$ cat config.mk
export PLATFORM = asap7
export DESIGN_NAME = fft_butterfly_writeback
export DESIGN_NICKNAME = d
export VERILOG_FILES = /design/src/rtl/fft_butterfly_writeback.sv
export SDC_FILE = /design/constraint.sdc
export NUM_CORES = 2
export LEC_CHECK = 0
export ABC_AREA = 1
export ABC_CLOCK_PERIOD_IN_PS = 1190
export BUFFER_PORTS_ARGS = -buffer_cell BUFx4_ASAP7_75t_R
export CAP_MARGIN = 20
export CORE_ASPECT_RATIO = 0.7
export CORE_UTILIZATION = 30
export CORNER = BC
export CTS_CLUSTER_DIAMETER = 30
export DETAILED_ROUTE_END_ITERATION = 12
export MAX_ROUTING_LAYER = M5
export SKIP_LAST_GASP = 1
export SYNTH_ARGS = -nofsm -noshare
export SYNTH_HDL_FRONTEND = slang
export SYNTH_SLANG_ARGS = --single-unit
$ cat constraint.sdc
# times in ps, capacitances in fF
create_clock -name clk -period 1190 [get_ports clk]
set_input_delay 119 -clock clk [delete_from_list [all_inputs] [get_ports clk]]
set_output_delay 119 -clock clk [all_outputs]
set_load 1 [all_outputs]
$ cat src/rtl/fft_butterfly_writeback.sv
// Radix-2 butterfly write-back stage: pairs A/B beats with a twiddle, computes
// X=A+W*B and Y=A-W*B, and writes both results back in place.
module fft_butterfly_writeback #(
   parameter int N        = 16,
   parameter int SIZE     = 4,
   parameter int WIDTH    = 16,
   parameter int TW_WIDTH = 16,
   parameter int SCALE    = 1
) (
   input  logic                       clk,
   input  logic                       rst_n,
   input  logic                       start_stage,
   input  logic                       in_valid,
   input  logic [SIZE-1:0]            in_addr,
   input  logic signed [WIDTH-1:0]    in_re,
   input  logic signed [WIDTH-1:0]    in_im,
   input  logic signed [TW_WIDTH-1:0] tw_re,
   input  logic signed [TW_WIDTH-1:0] tw_im,
   output logic                       wr_en,
   output logic [SIZE-1:0]            wr_addr,
   output logic [WIDTH-1:0]           wr_re,
   output logic [WIDTH-1:0]           wr_im,
   output logic                       busy,
   output logic                       stage_done
);

   typedef enum logic [2:0] {IDLE, CAP_A, CAP_B, DRAIN, DONE} state_t;

   localparam int PW = WIDTH + TW_WIDTH + 1;
   localparam int RW = WIDTH + 1;
   localparam int SW = WIDTH + 2;
   localparam logic [SIZE-1:0]        LAST_PAIR = SIZE'(N / 2 - 1);
   localparam logic signed [SW-1:0]   SAT_MAX   = SW'((2 ** (WIDTH - 1)) - 1);
   localparam logic signed [SW-1:0]   SAT_MIN   = ~SAT_MAX;

   state_t                     state_q, state_d;
   logic [SIZE-1:0]            pair_cnt_q, pair_cnt_d;
   logic signed [WIDTH-1:0]    a_re_q, a_re_d, a_im_q, a_im_d;
   logic signed [TW_WIDTH-1:0] w_re_q, w_re_d, w_im_q, w_im_d;
   logic [SIZE-1:0]            addr_a_q, addr_a_d, addr_b_q, addr_b_d;
   logic                       s1_valid_q, s1_valid_d;
   logic signed [RW-1:0]       p_re_q, p_re_d, p_im_q, p_im_d;
   logic                       y_pend_q, y_pend_d;
   logic [WIDTH-1:0]           y_re_q, y_re_d, y_im_q, y_im_d;
   logic                       wr_en_q, wr_en_d;
   logic [SIZE-1:0]            wr_addr_q, wr_addr_d;
   logic [WIDTH-1:0]           wr_re_q, wr_re_d, wr_im_q, wr_im_d;
   logic                       cap_a, cap_b, flush;
   logic signed [PW-1:0]       prod_re, prod_im;
   logic signed [SW-1:0]       sum_re, sum_im, dif_re, dif_im;

   function automatic logic [WIDTH-1:0] fit(input logic signed [SW-1:0] v);
      if (SCALE != 0) return WIDTH'(v >>> 1);
      if (v > SAT_MAX) return WIDTH'(SAT_MAX);
      if (v < SAT_MIN) return WIDTH'(SAT_MIN);
      return WIDTH'(v);
   endfunction

   // NOTE: every always_comb output gets a default first, so no path can infer a latch.
   always_comb begin
      state_d    = state_q;
      pair_cnt_d = pair_cnt_q;
      cap_a      = 1'b0;
      cap_b      = 1'b0;
      flush      = 1'b0;
      if (start_stage) begin
         state_d    = CAP_A;
         pair_cnt_d = '0;
         flush      = 1'b1;
      end else begin
         unique case (state_q)
            IDLE: ;
            CAP_A: if (in_valid) begin
               cap_a   = 1'b1;
               state_d = CAP_B;
            end
            CAP_B: if (in_valid) begin
               cap_b      = 1'b1;
               pair_cnt_d = pair_cnt_q + 1'b1;
               state_d    = (pair_cnt_q == LAST_PAIR) ? DRAIN : CAP_A;
            end
            DRAIN: if (wr_en_q && !y_pend_q && !s1_valid_q) state_d = DONE;
            DONE:  state_d = IDLE;
            default: state_d = IDLE;
         endcase
      end
   end

   // A, its address and B's address are read one cycle after capture; the next
   // pair can overwrite them no earlier than that, so no extra pipeline copy.
   always_comb begin
      prod_re = PW'(in_re) * PW'(w_re_q) - PW'(in_im) * PW'(w_im_q);
      prod_im = PW'(in_re) * PW'(w_im_q) + PW'(in_im) * PW'(w_re_q);
      sum_re  = SW'(a_re_q) + SW'(p_re_q);
      sum_im  = SW'(a_im_q) + SW'(p_im_q);
      dif_re  = SW'(a_re_q) - SW'(p_re_q);
      dif_im  = SW'(a_im_q) - SW'(p_im_q);
   end

   always_comb begin
      a_re_d     = a_re_q;
      a_im_d     = a_im_q;
      w_re_d     = w_re_q;
      w_im_d     = w_im_q;
      addr_a_d   = addr_a_q;
      addr_b_d   = addr_b_q;
      p_re_d     = p_re_q;
      p_im_d     = p_im_q;
      y_re_d     = y_re_q;
      y_im_d     = y_im_q;
      wr_addr_d  = wr_addr_q;
      wr_re_d    = wr_re_q;
      wr_im_d    = wr_im_q;
      s1_valid_d = cap_b;
      y_pend_d   = s1_valid_q && !flush;
      wr_en_d    = (s1_valid_q || y_pend_q) && !flush;
      if (cap_a) begin
         a_re_d   = in_re;
         a_im_d   = in_im;
         w_re_d   = tw_re;
         w_im_d   = tw_im;
         addr_a_d = in_addr;
      end
      if (cap_b) begin
         addr_b_d = in_addr;
         p_re_d   = RW'(prod_re >>> (TW_WIDTH - 1));
         p_im_d   = RW'(prod_im >>> (TW_WIDTH - 1));
      end
      if (s1_valid_q) begin
         y_re_d    = fit(dif_re);
         y_im_d    = fit(dif_im);
         wr_addr_d = addr_a_q;
         wr_re_d   = fit(sum_re);
         wr_im_d   = fit(sum_im);
      end else if (y_pend_q) begin
         wr_addr_d = addr_b_q;
         wr_re_d   = y_re_q;
         wr_im_d   = y_im_q;
      end
      if (flush) begin
         a_re_d    = '0;
         a_im_d    = '0;
         w_re_d    = '0;
         w_im_d    = '0;
         addr_a_d  = '0;
         addr_b_d  = '0;
         p_re_d    = '0;
         p_im_d    = '0;
         y_re_d    = '0;
         y_im_d    = '0;
         wr_addr_d = '0;
         wr_re_d   = '0;
         wr_im_d   = '0;
      end
   end

   // NOTE: state registers use non-blocking assignments only, so all flops update together.
   always_ff @(posedge clk or negedge rst_n) begin
      if (!rst_n) begin
         state_q    <= IDLE;
         pair_cnt_q <= '0;
         a_re_q     <= '0;
         a_im_q     <= '0;
         w_re_q     <= '0;
         w_im_q     <= '0;
         addr_a_q   <= '0;
         addr_b_q   <= '0;
         s1_valid_q <= 1'b0;
         p_re_q     <= '0;
         p_im_q     <= '0;
         y_pend_q   <= 1'b0;
         y_re_q     <= '0;
         y_im_q     <= '0;
         wr_en_q    <= 1'b0;
         wr_addr_q  <= '0;
         wr_re_q    <= '0;
         wr_im_q    <= '0;
      end else begin
         state_q    <= state_d;
         pair_cnt_q <= pair_cnt_d;
         a_re_q     <= a_re_d;
         a_im_q     <= a_im_d;
         w_re_q     <= w_re_d;
         w_im_q     <= w_im_d;
         addr_a_q   <= addr_a_d;
         addr_b_q   <= addr_b_d;
         s1_valid_q <= s1_valid_d;
         p_re_q     <= p_re_d;
         p_im_q     <= p_im_d;
         y_pend_q   <= y_pend_d;
         y_re_q     <= y_re_d;
         y_im_q     <= y_im_d;
         wr_en_q    <= wr_en_d;
         wr_addr_q  <= wr_addr_d;
         wr_re_q    <= wr_re_d;
         wr_im_q    <= wr_im_d;
      end
   end

   assign wr_en      = wr_en_q;
   assign wr_addr    = wr_addr_q;
   assign wr_re      = wr_re_q;
   assign wr_im      = wr_im_q;
   assign busy       = (state_q != IDLE);
   assign stage_done = (state_q == DONE);

endmodule

# ---- After elaboration in Yosys (flattened, before gate mapping)
# Cells that the tools add are included.
dict set report totals {
  elab_cells 100
  reg_bits 184
}
dict set report classes {
  reduce_logical 18
  multipliers 4
  muxes 44
  n_addsub 7
  eq_ne 9
}
# op n
set ops {}
lappend ops {{2-to-1 mux 16 bit} 18}
lappend ops {{multiplier 16 x 16 -> 32 bit} 4}
lappend ops {{2-to-1 mux 17 bit} 4}
lappend ops {{2-to-1 mux 4 bit} 10}
lappend ops {{adder 16 x 17 -> 17 bit} 2}
lappend ops {{subtractor 16 x 17 -> 17 bit} 2}
lappend ops {{adder 32 bit} 1}
lappend ops {{subtractor 32 bit} 1}
lappend ops {{2-to-1 mux 3 bit} 4}
lappend ops {{case mux 3 bit (4 select lines)} 1}
lappend ops {{nonzero test 2 bit} 5}
lappend ops {{!= test 3 bit, second input constant} 3}
lappend ops {{== test 3 x 2 -> 1 bit, second input constant} 2}
lappend ops {{2-to-1 mux 1 bit} 6}
lappend ops {{nonzero test 3 bit} 2}
lappend ops {{adder 4 x 1 -> 4 bit, second input constant} 1}
lappend ops {{== test 4 x 3 -> 1 bit, second input constant} 1}
lappend ops {{logical AND 1 bit} 4}
lappend ops {{AND reduction 4 bit} 1}
lappend ops {{== test 3 x 1 -> 1 bit, second input constant} 1}
lappend ops {{== test 3 bit, second input constant} 1}
lappend ops {{logical NOT 1 bit} 3}
lappend ops {{logical NOT 3 bit} 1}
lappend ops {{2-to-1 mux 2 bit} 1}
lappend ops {{other kinds (3)} 3}

# ---- Longest topological paths before layout
dict set report logic_depth {
  depth_word 6
  mapped_depth 33
  ltp_nobuf 30
}

# ---- Worst setup path before layout
# Ideal clock, no wire load.
dict set report synth_timing {
  path_kind {input -> register}
  from {in in_im[15]}
  to {reg p_re_q[13]}
  required_ps 1174.9
  path_stages 26
  setup_ps 15.1
  setup_slack_ps 306.2
  arrival_time_ps 868.7
  path_buffers 2
  path_cell_list {INVx2 > BUFx3 > BUFx2 > NOR2x1 > INVx1 > FAx1 > FAx1 > FAx1 > INVx1 > FAx1 > INVx1 > FAx1 > INVx1 > FAx1 > INVx1 > FAx1 > INVx1 > FAx1 > XOR2x2 > AO21x1 > AO21x1 > AO221x1 > AO21x1 > AO21x1 > AND2x2 > OAI21x1}
}
dict set report synth_between {
  elab_chain_len 4
}
# element line_no
set synth_lines {}
lappend synth_lines {{from (decl)} 16} ;# input logic signed [WIDTH-1:0] in_im,
lappend synth_lines {{multiplier 16 x 16 -> 32 bit} 92} ;# prod_re = PW'(in_re) * PW'(w_re_q) - PW'(in_im) * PW'(w_im_q);
lappend synth_lines {{subtractor 32 bit} 92}
lappend synth_lines {{2-to-1 mux 17 bit} 124} ;# if (cap_b) begin
lappend synth_lines {{2-to-1 mux 17 bit} 140} ;# if (flush) begin
lappend synth_lines {{to (signal assigned)} 188} ;# p_re_q <= p_re_d;
lappend synth_lines {{to (decl)} 42} ;# logic signed [RW-1:0] p_re_q, p_re_d, p_im_q, p_im_d;
# No other way between the ends. The select of a mux whose other input is x is not followed.
# A chain may end at the register's enable or synchronous reset.

# ---- Worst setup path after layout
# Same ends and word-level chain as after synthesis.

==> summary.md <==
| Metric | Value |
|---|---|
| Run status | `complete, no violations` |
| Number of CTS-inserted buffers | `17` |
| Number of hold violations in the final report | `0` |
| IO Count | `111` |
| Mean routed wirelength per cell | `2.807 um` |
| Post-cts resize count | `0` |
| Layout area overhead | `4.094%` |
| Remaining Overflow, GRT | `0` |
| Die Area | `2526 sq um` |
| Crit path time final | `958.4 ps` |
| Standard cell with the maximum stage delay on the critical path | `INVx1_ASAP7_75t_R` |
| Wire length of the first global-routing pass | `29000 um` |
| I/O Buffers | `110` |
| Worst path most repeated cell | `FAx1_ASAP7_75t_R` |
| Die Height | `42.35 um` |
| Fill count | `10820` |
| Share of cells above drive strength 1 | `15.07%` |
| Area fraction in compound gates after synthesis | `10.31%` |
| Number of nets at the end of the flow | `7686` |
| Mean post-synth cell area | `0.1087 sq um` |
| Worst clock skew | `12.79 ps` |
| H-tree depth | `4` |
| CTS root buf | `BUFx16f_ASAP7_75t_R` |
| R2R cell count | `27` |
| Fraction of the mapped netlist area in adder cells | `32.23%` |
| CTS Hold Bufs | `0` |
| Count of standard-cell rows | `149` |
| Antenna-violating nets left | `0` |
| Total number of clock tree sinks | `184` |
| Top-area cell type share of the netlist area | `31.68%` |
| Vias post-DR | `50310` |
| Crit start category | `input pin` |
| Final core utilization | `31.36%` |
| Headroom to the max-slew limit | `26.91%` |
| Global routing usage summed across all routing layers | `12.24%` |
| CTS tree | `built` |
| Die W | `59.64 um` |
| Placer's final routability congestion estimate | `0.6912` |
| Post-route fraction of the period consumed by the critical path | `80.54%` |
| Half-perimeter wire length of the detailed placement result | `16180 um` |
| XOR/XNOR Fraction of Synth Area | `10.03%` |
| Cell area after synthesis | `697.7 sq um` |
| Vias per cell | `7.196` |
| Clock transition at the registers of the reported paths | `16 ps` |
| First-pass iteration count of the detailed router | `4` |
| Max Cap Viol | `0` |
| Type of element capturing the critical path | `register` |
| Later-pin clock latency in the skew report | `64 ps` |
| Maximum number of pins on one net before global-route repair | `80` |
| Largest family of logic cells by synthesized area | `adder cells` |
| Number of warnings issued by yosys | `1` |
| Top cell type by total area after synthesis | `FAx1_ASAP7_75t_R` |
| Post-synthesis instance total | `6416` |
| Residual DRC count | `0` |
| Setup violations, final | `0` |
| Core footprint | `2316 sq um` |
| Worst hold path class | `reg2reg` |
| Effective utilization at floorplan | `30.13%` |
| Highest fanout seen on the critical path | `21` |
| Total of flip-flops plus latches after synthesis | `184` |
| Hold Crit Depth | `1` |
| Via count of the first global-routing pass | `46360` |
| Setup TNS | `0 ps` |
| Simple-gate area share of the yosys netlist | `21.19%` |
| Part of the Yosys area used for sequential elements | `9.997%` |
| Setup repair after global routing missed its margin | `false` |
| Transition time at the pin with the least slew margin | `233.9 ps` |
| Antenna diode count | `0` |
| Post-detailed-routing wire length | `19630 um` |
| Max-slew violation total from the final report | `0` |
| Maximum number of buffers from clock root to sink | `2` |
| Top FF cell, synth | `DFFASRHQNx1_ASAP7_75t_R` |
| Count of cell types in the netlist | `45` |
| Hold Slack | `37.38 ps` |
| Number of setup buffers added after CTS | `0` |
| Top area cells in the synthesized netlist | `FAx1_ASAP7_75t_R 32%, INVx1_ASAP7_75t_R 13%, NOR2x1_ASAP7_75t_R 11%, DFFASRHQNx1_ASAP7_75t_R 10%, XOR2x2_ASAP7_75t_R 8.4%` |
| Category of the most critical setup path | `in2reg` |
| Worst path required time | `1232 ps` |
| Delay of the slowest cell on the worst path | `75 ps` |
| Drt initial violations | `1492` |
| Critical path data arrival time | `1001 ps` |
| Async set-reset flop share out of synthesis | `100.0%` |
| Maximum frequency from static timing analysis | `1.043 GHz` |
through the flow:
stage / instance area [sq um] / setup slack (ps) / std cells
finish: 726.3 / 231.6 / 6992
floorplan: 705.7 / 306.2 / 6599
detailed placement: 715.9 / 198.4 / 6961
global placement: 715.9 / 201.4 / 6961
global route: 726.3 / 206.7 / 6992
CTS: 726.3 / 255.7 / 6992
final timing paths:
kind / from / endpoint / slack [ps]
setup / recovery: in_im[15] / p_re_q[13] / 232
hold / removal: y_im_q[2] / y_im_q[2] / 37
setup reg to reg: w_im_q[4] / p_re_q[4] / 293
hold reg to reg: y_im_q[2] / y_im_q[2] / 37
max in group asynchronous: rst_n / p_re_q[14] / 972
min in group asynchronous: rst_n / wr_addr[0] / 81
sequential cells by signal (all words and copies together), names as in the netlist:
| signal | count |
|---|---|
| w_re_q | 16 |
| p_im_q | 17 |
| s1_valid_q | 1 |
| wr_re | 16 |
| pair_cnt_q | 4 |
| p_re_q | 17 |
| a_im_q | 16 |
| state_q | 3 |
| addr_b_q | 4 |
| y_re_q | 16 |
| wr_en | 1 |
| a_re_q | 16 |
| wr_im | 16 |
| y_pend_q | 1 |
| w_im_q | 16 |
| addr_a_q | 4 |
| wr_addr | 4 |
| y_im_q | 16 |
cell type report:
| type | count | area, sq um | share of cell area [%] |
|---|---|---|---|
| Clock buffer | 18 | 7.392 | 1.018 |
| Sequential cell | 184 | 69.75 | 9.604 |
| Tie cell | 184 | 8.048 | 1.108 |
| Timing Repair Buffer | 178 | 17.29 | 2.381 |
| Multi-Input combinational cell | 3848 | 514.6 | 70.85 |
| Clock inverter | 13 | 2.931 | 0.4035 |
| Tap cell | 449 | 13.09 | 1.803 |
| Inverter | 2118 | 93.17 | 12.83 |
cell usage after synthesis, drive strengths merged (16+ instances only):
cell type  number
AND2          194
AND3           50
AO21          179
AO22          112
AO32           45
AOI21          79
AOI22          27
BUF           265
DFFASRHQN     184
FA           1083
INV          2118
MAJ            29
NAND2         444
NOR2          919
OA21           63
OAI21          90
OAI22          22
OR2            24
OR4            16
XNOR2          60
XOR2          375
logic make-up after synthesis:
| group | after synthesis |
|---|---|
| AO/OA/AOI/OAI | 638 |
| adder cells (fa/ha/maj) | 1112 |
| XOR/XNOR | 435 |
| AND/OR/NAND/NOR | 1663 |
| other | 1 |
| buffers and inverters | 2383 |
| flip-flops | 184 |
layout by cell type (no fill, tap or decap), types with 3 or more instances in the layout:
master and instances:
AO22x1_ASAP7_75t_R 112, XNOR2x2_ASAP7_75t_R 55, BUFx4_ASAP7_75t_R 110, CKINVDCx6p67_ASAP7_75t_R 4, AO221x1_ASAP7_75t_R 7, XOR2x1_ASAP7_75t_R 8
FAx1_ASAP7_75t_R 1083, XOR2x2_ASAP7_75t_R 367, NAND3x1_ASAP7_75t_R 9, OR4x1_ASAP7_75t_R 16, OA211x2_ASAP7_75t_R 5, NOR2x2_ASAP7_75t_R 7
INVx4_ASAP7_75t_R 7, AOI22x1_ASAP7_75t_R 27, DFFASRHQNx1_ASAP7_75t_R 184, AO32x1_ASAP7_75t_R 45, TIEHIx1_ASAP7_75t_R 184, AO21x1_ASAP7_75t_R 179
MAJx2_ASAP7_75t_R 29, NOR2x1_ASAP7_75t_R 912, XNOR2x1_ASAP7_75t_R 5, OR2x2_ASAP7_75t_R 24, INVx5_ASAP7_75t_R 3, AND2x2_ASAP7_75t_R 193
OA21x2_ASAP7_75t_R 63, OAI21x1_ASAP7_75t_R 90, AOI21x1_ASAP7_75t_R 79, INVx2_ASAP7_75t_R 8, NAND2x2_ASAP7_75t_R 8, BUFx3_ASAP7_75t_R 66
INVx1_ASAP7_75t_R 2102, NAND2x1_ASAP7_75t_R 436, BUFx24_ASAP7_75t_R 16, AND3x1_ASAP7_75t_R 50, OA22x2_ASAP7_75t_R 7, OAI22x1_ASAP7_75t_R 22
critical path, delay by kind of cell:
family / cells / cell delay (ps)
AND/OR/NAND/NOR: 2 / 62
buffers and inverters: 9 / 284
AO/OA/AOI/OAI: 6 / 107
adder cells (fa/ha/maj): 8 / 345
XOR/XNOR: 1 / 32
per-layer routing:
layer / routed length (um) / part of all wire [%] / vias up / global-route usage, %
M7: 0 / 0 / - / -
M6: 0 / 0 / 0 / -
M5: 287 / 1.5 / 0 / 0.9468
M4: 3298 / 17 / 185 / 3.613
M3: 8863 / 45 / 4326 / 17.51
M2: 7176 / 37 / 29990 / 24.12
M1: - / - / 15810 / -
Power is left out: the tool's default activity adds up to more than one toggle a clock period on the data nets, which glitch-free logic cannot reach.
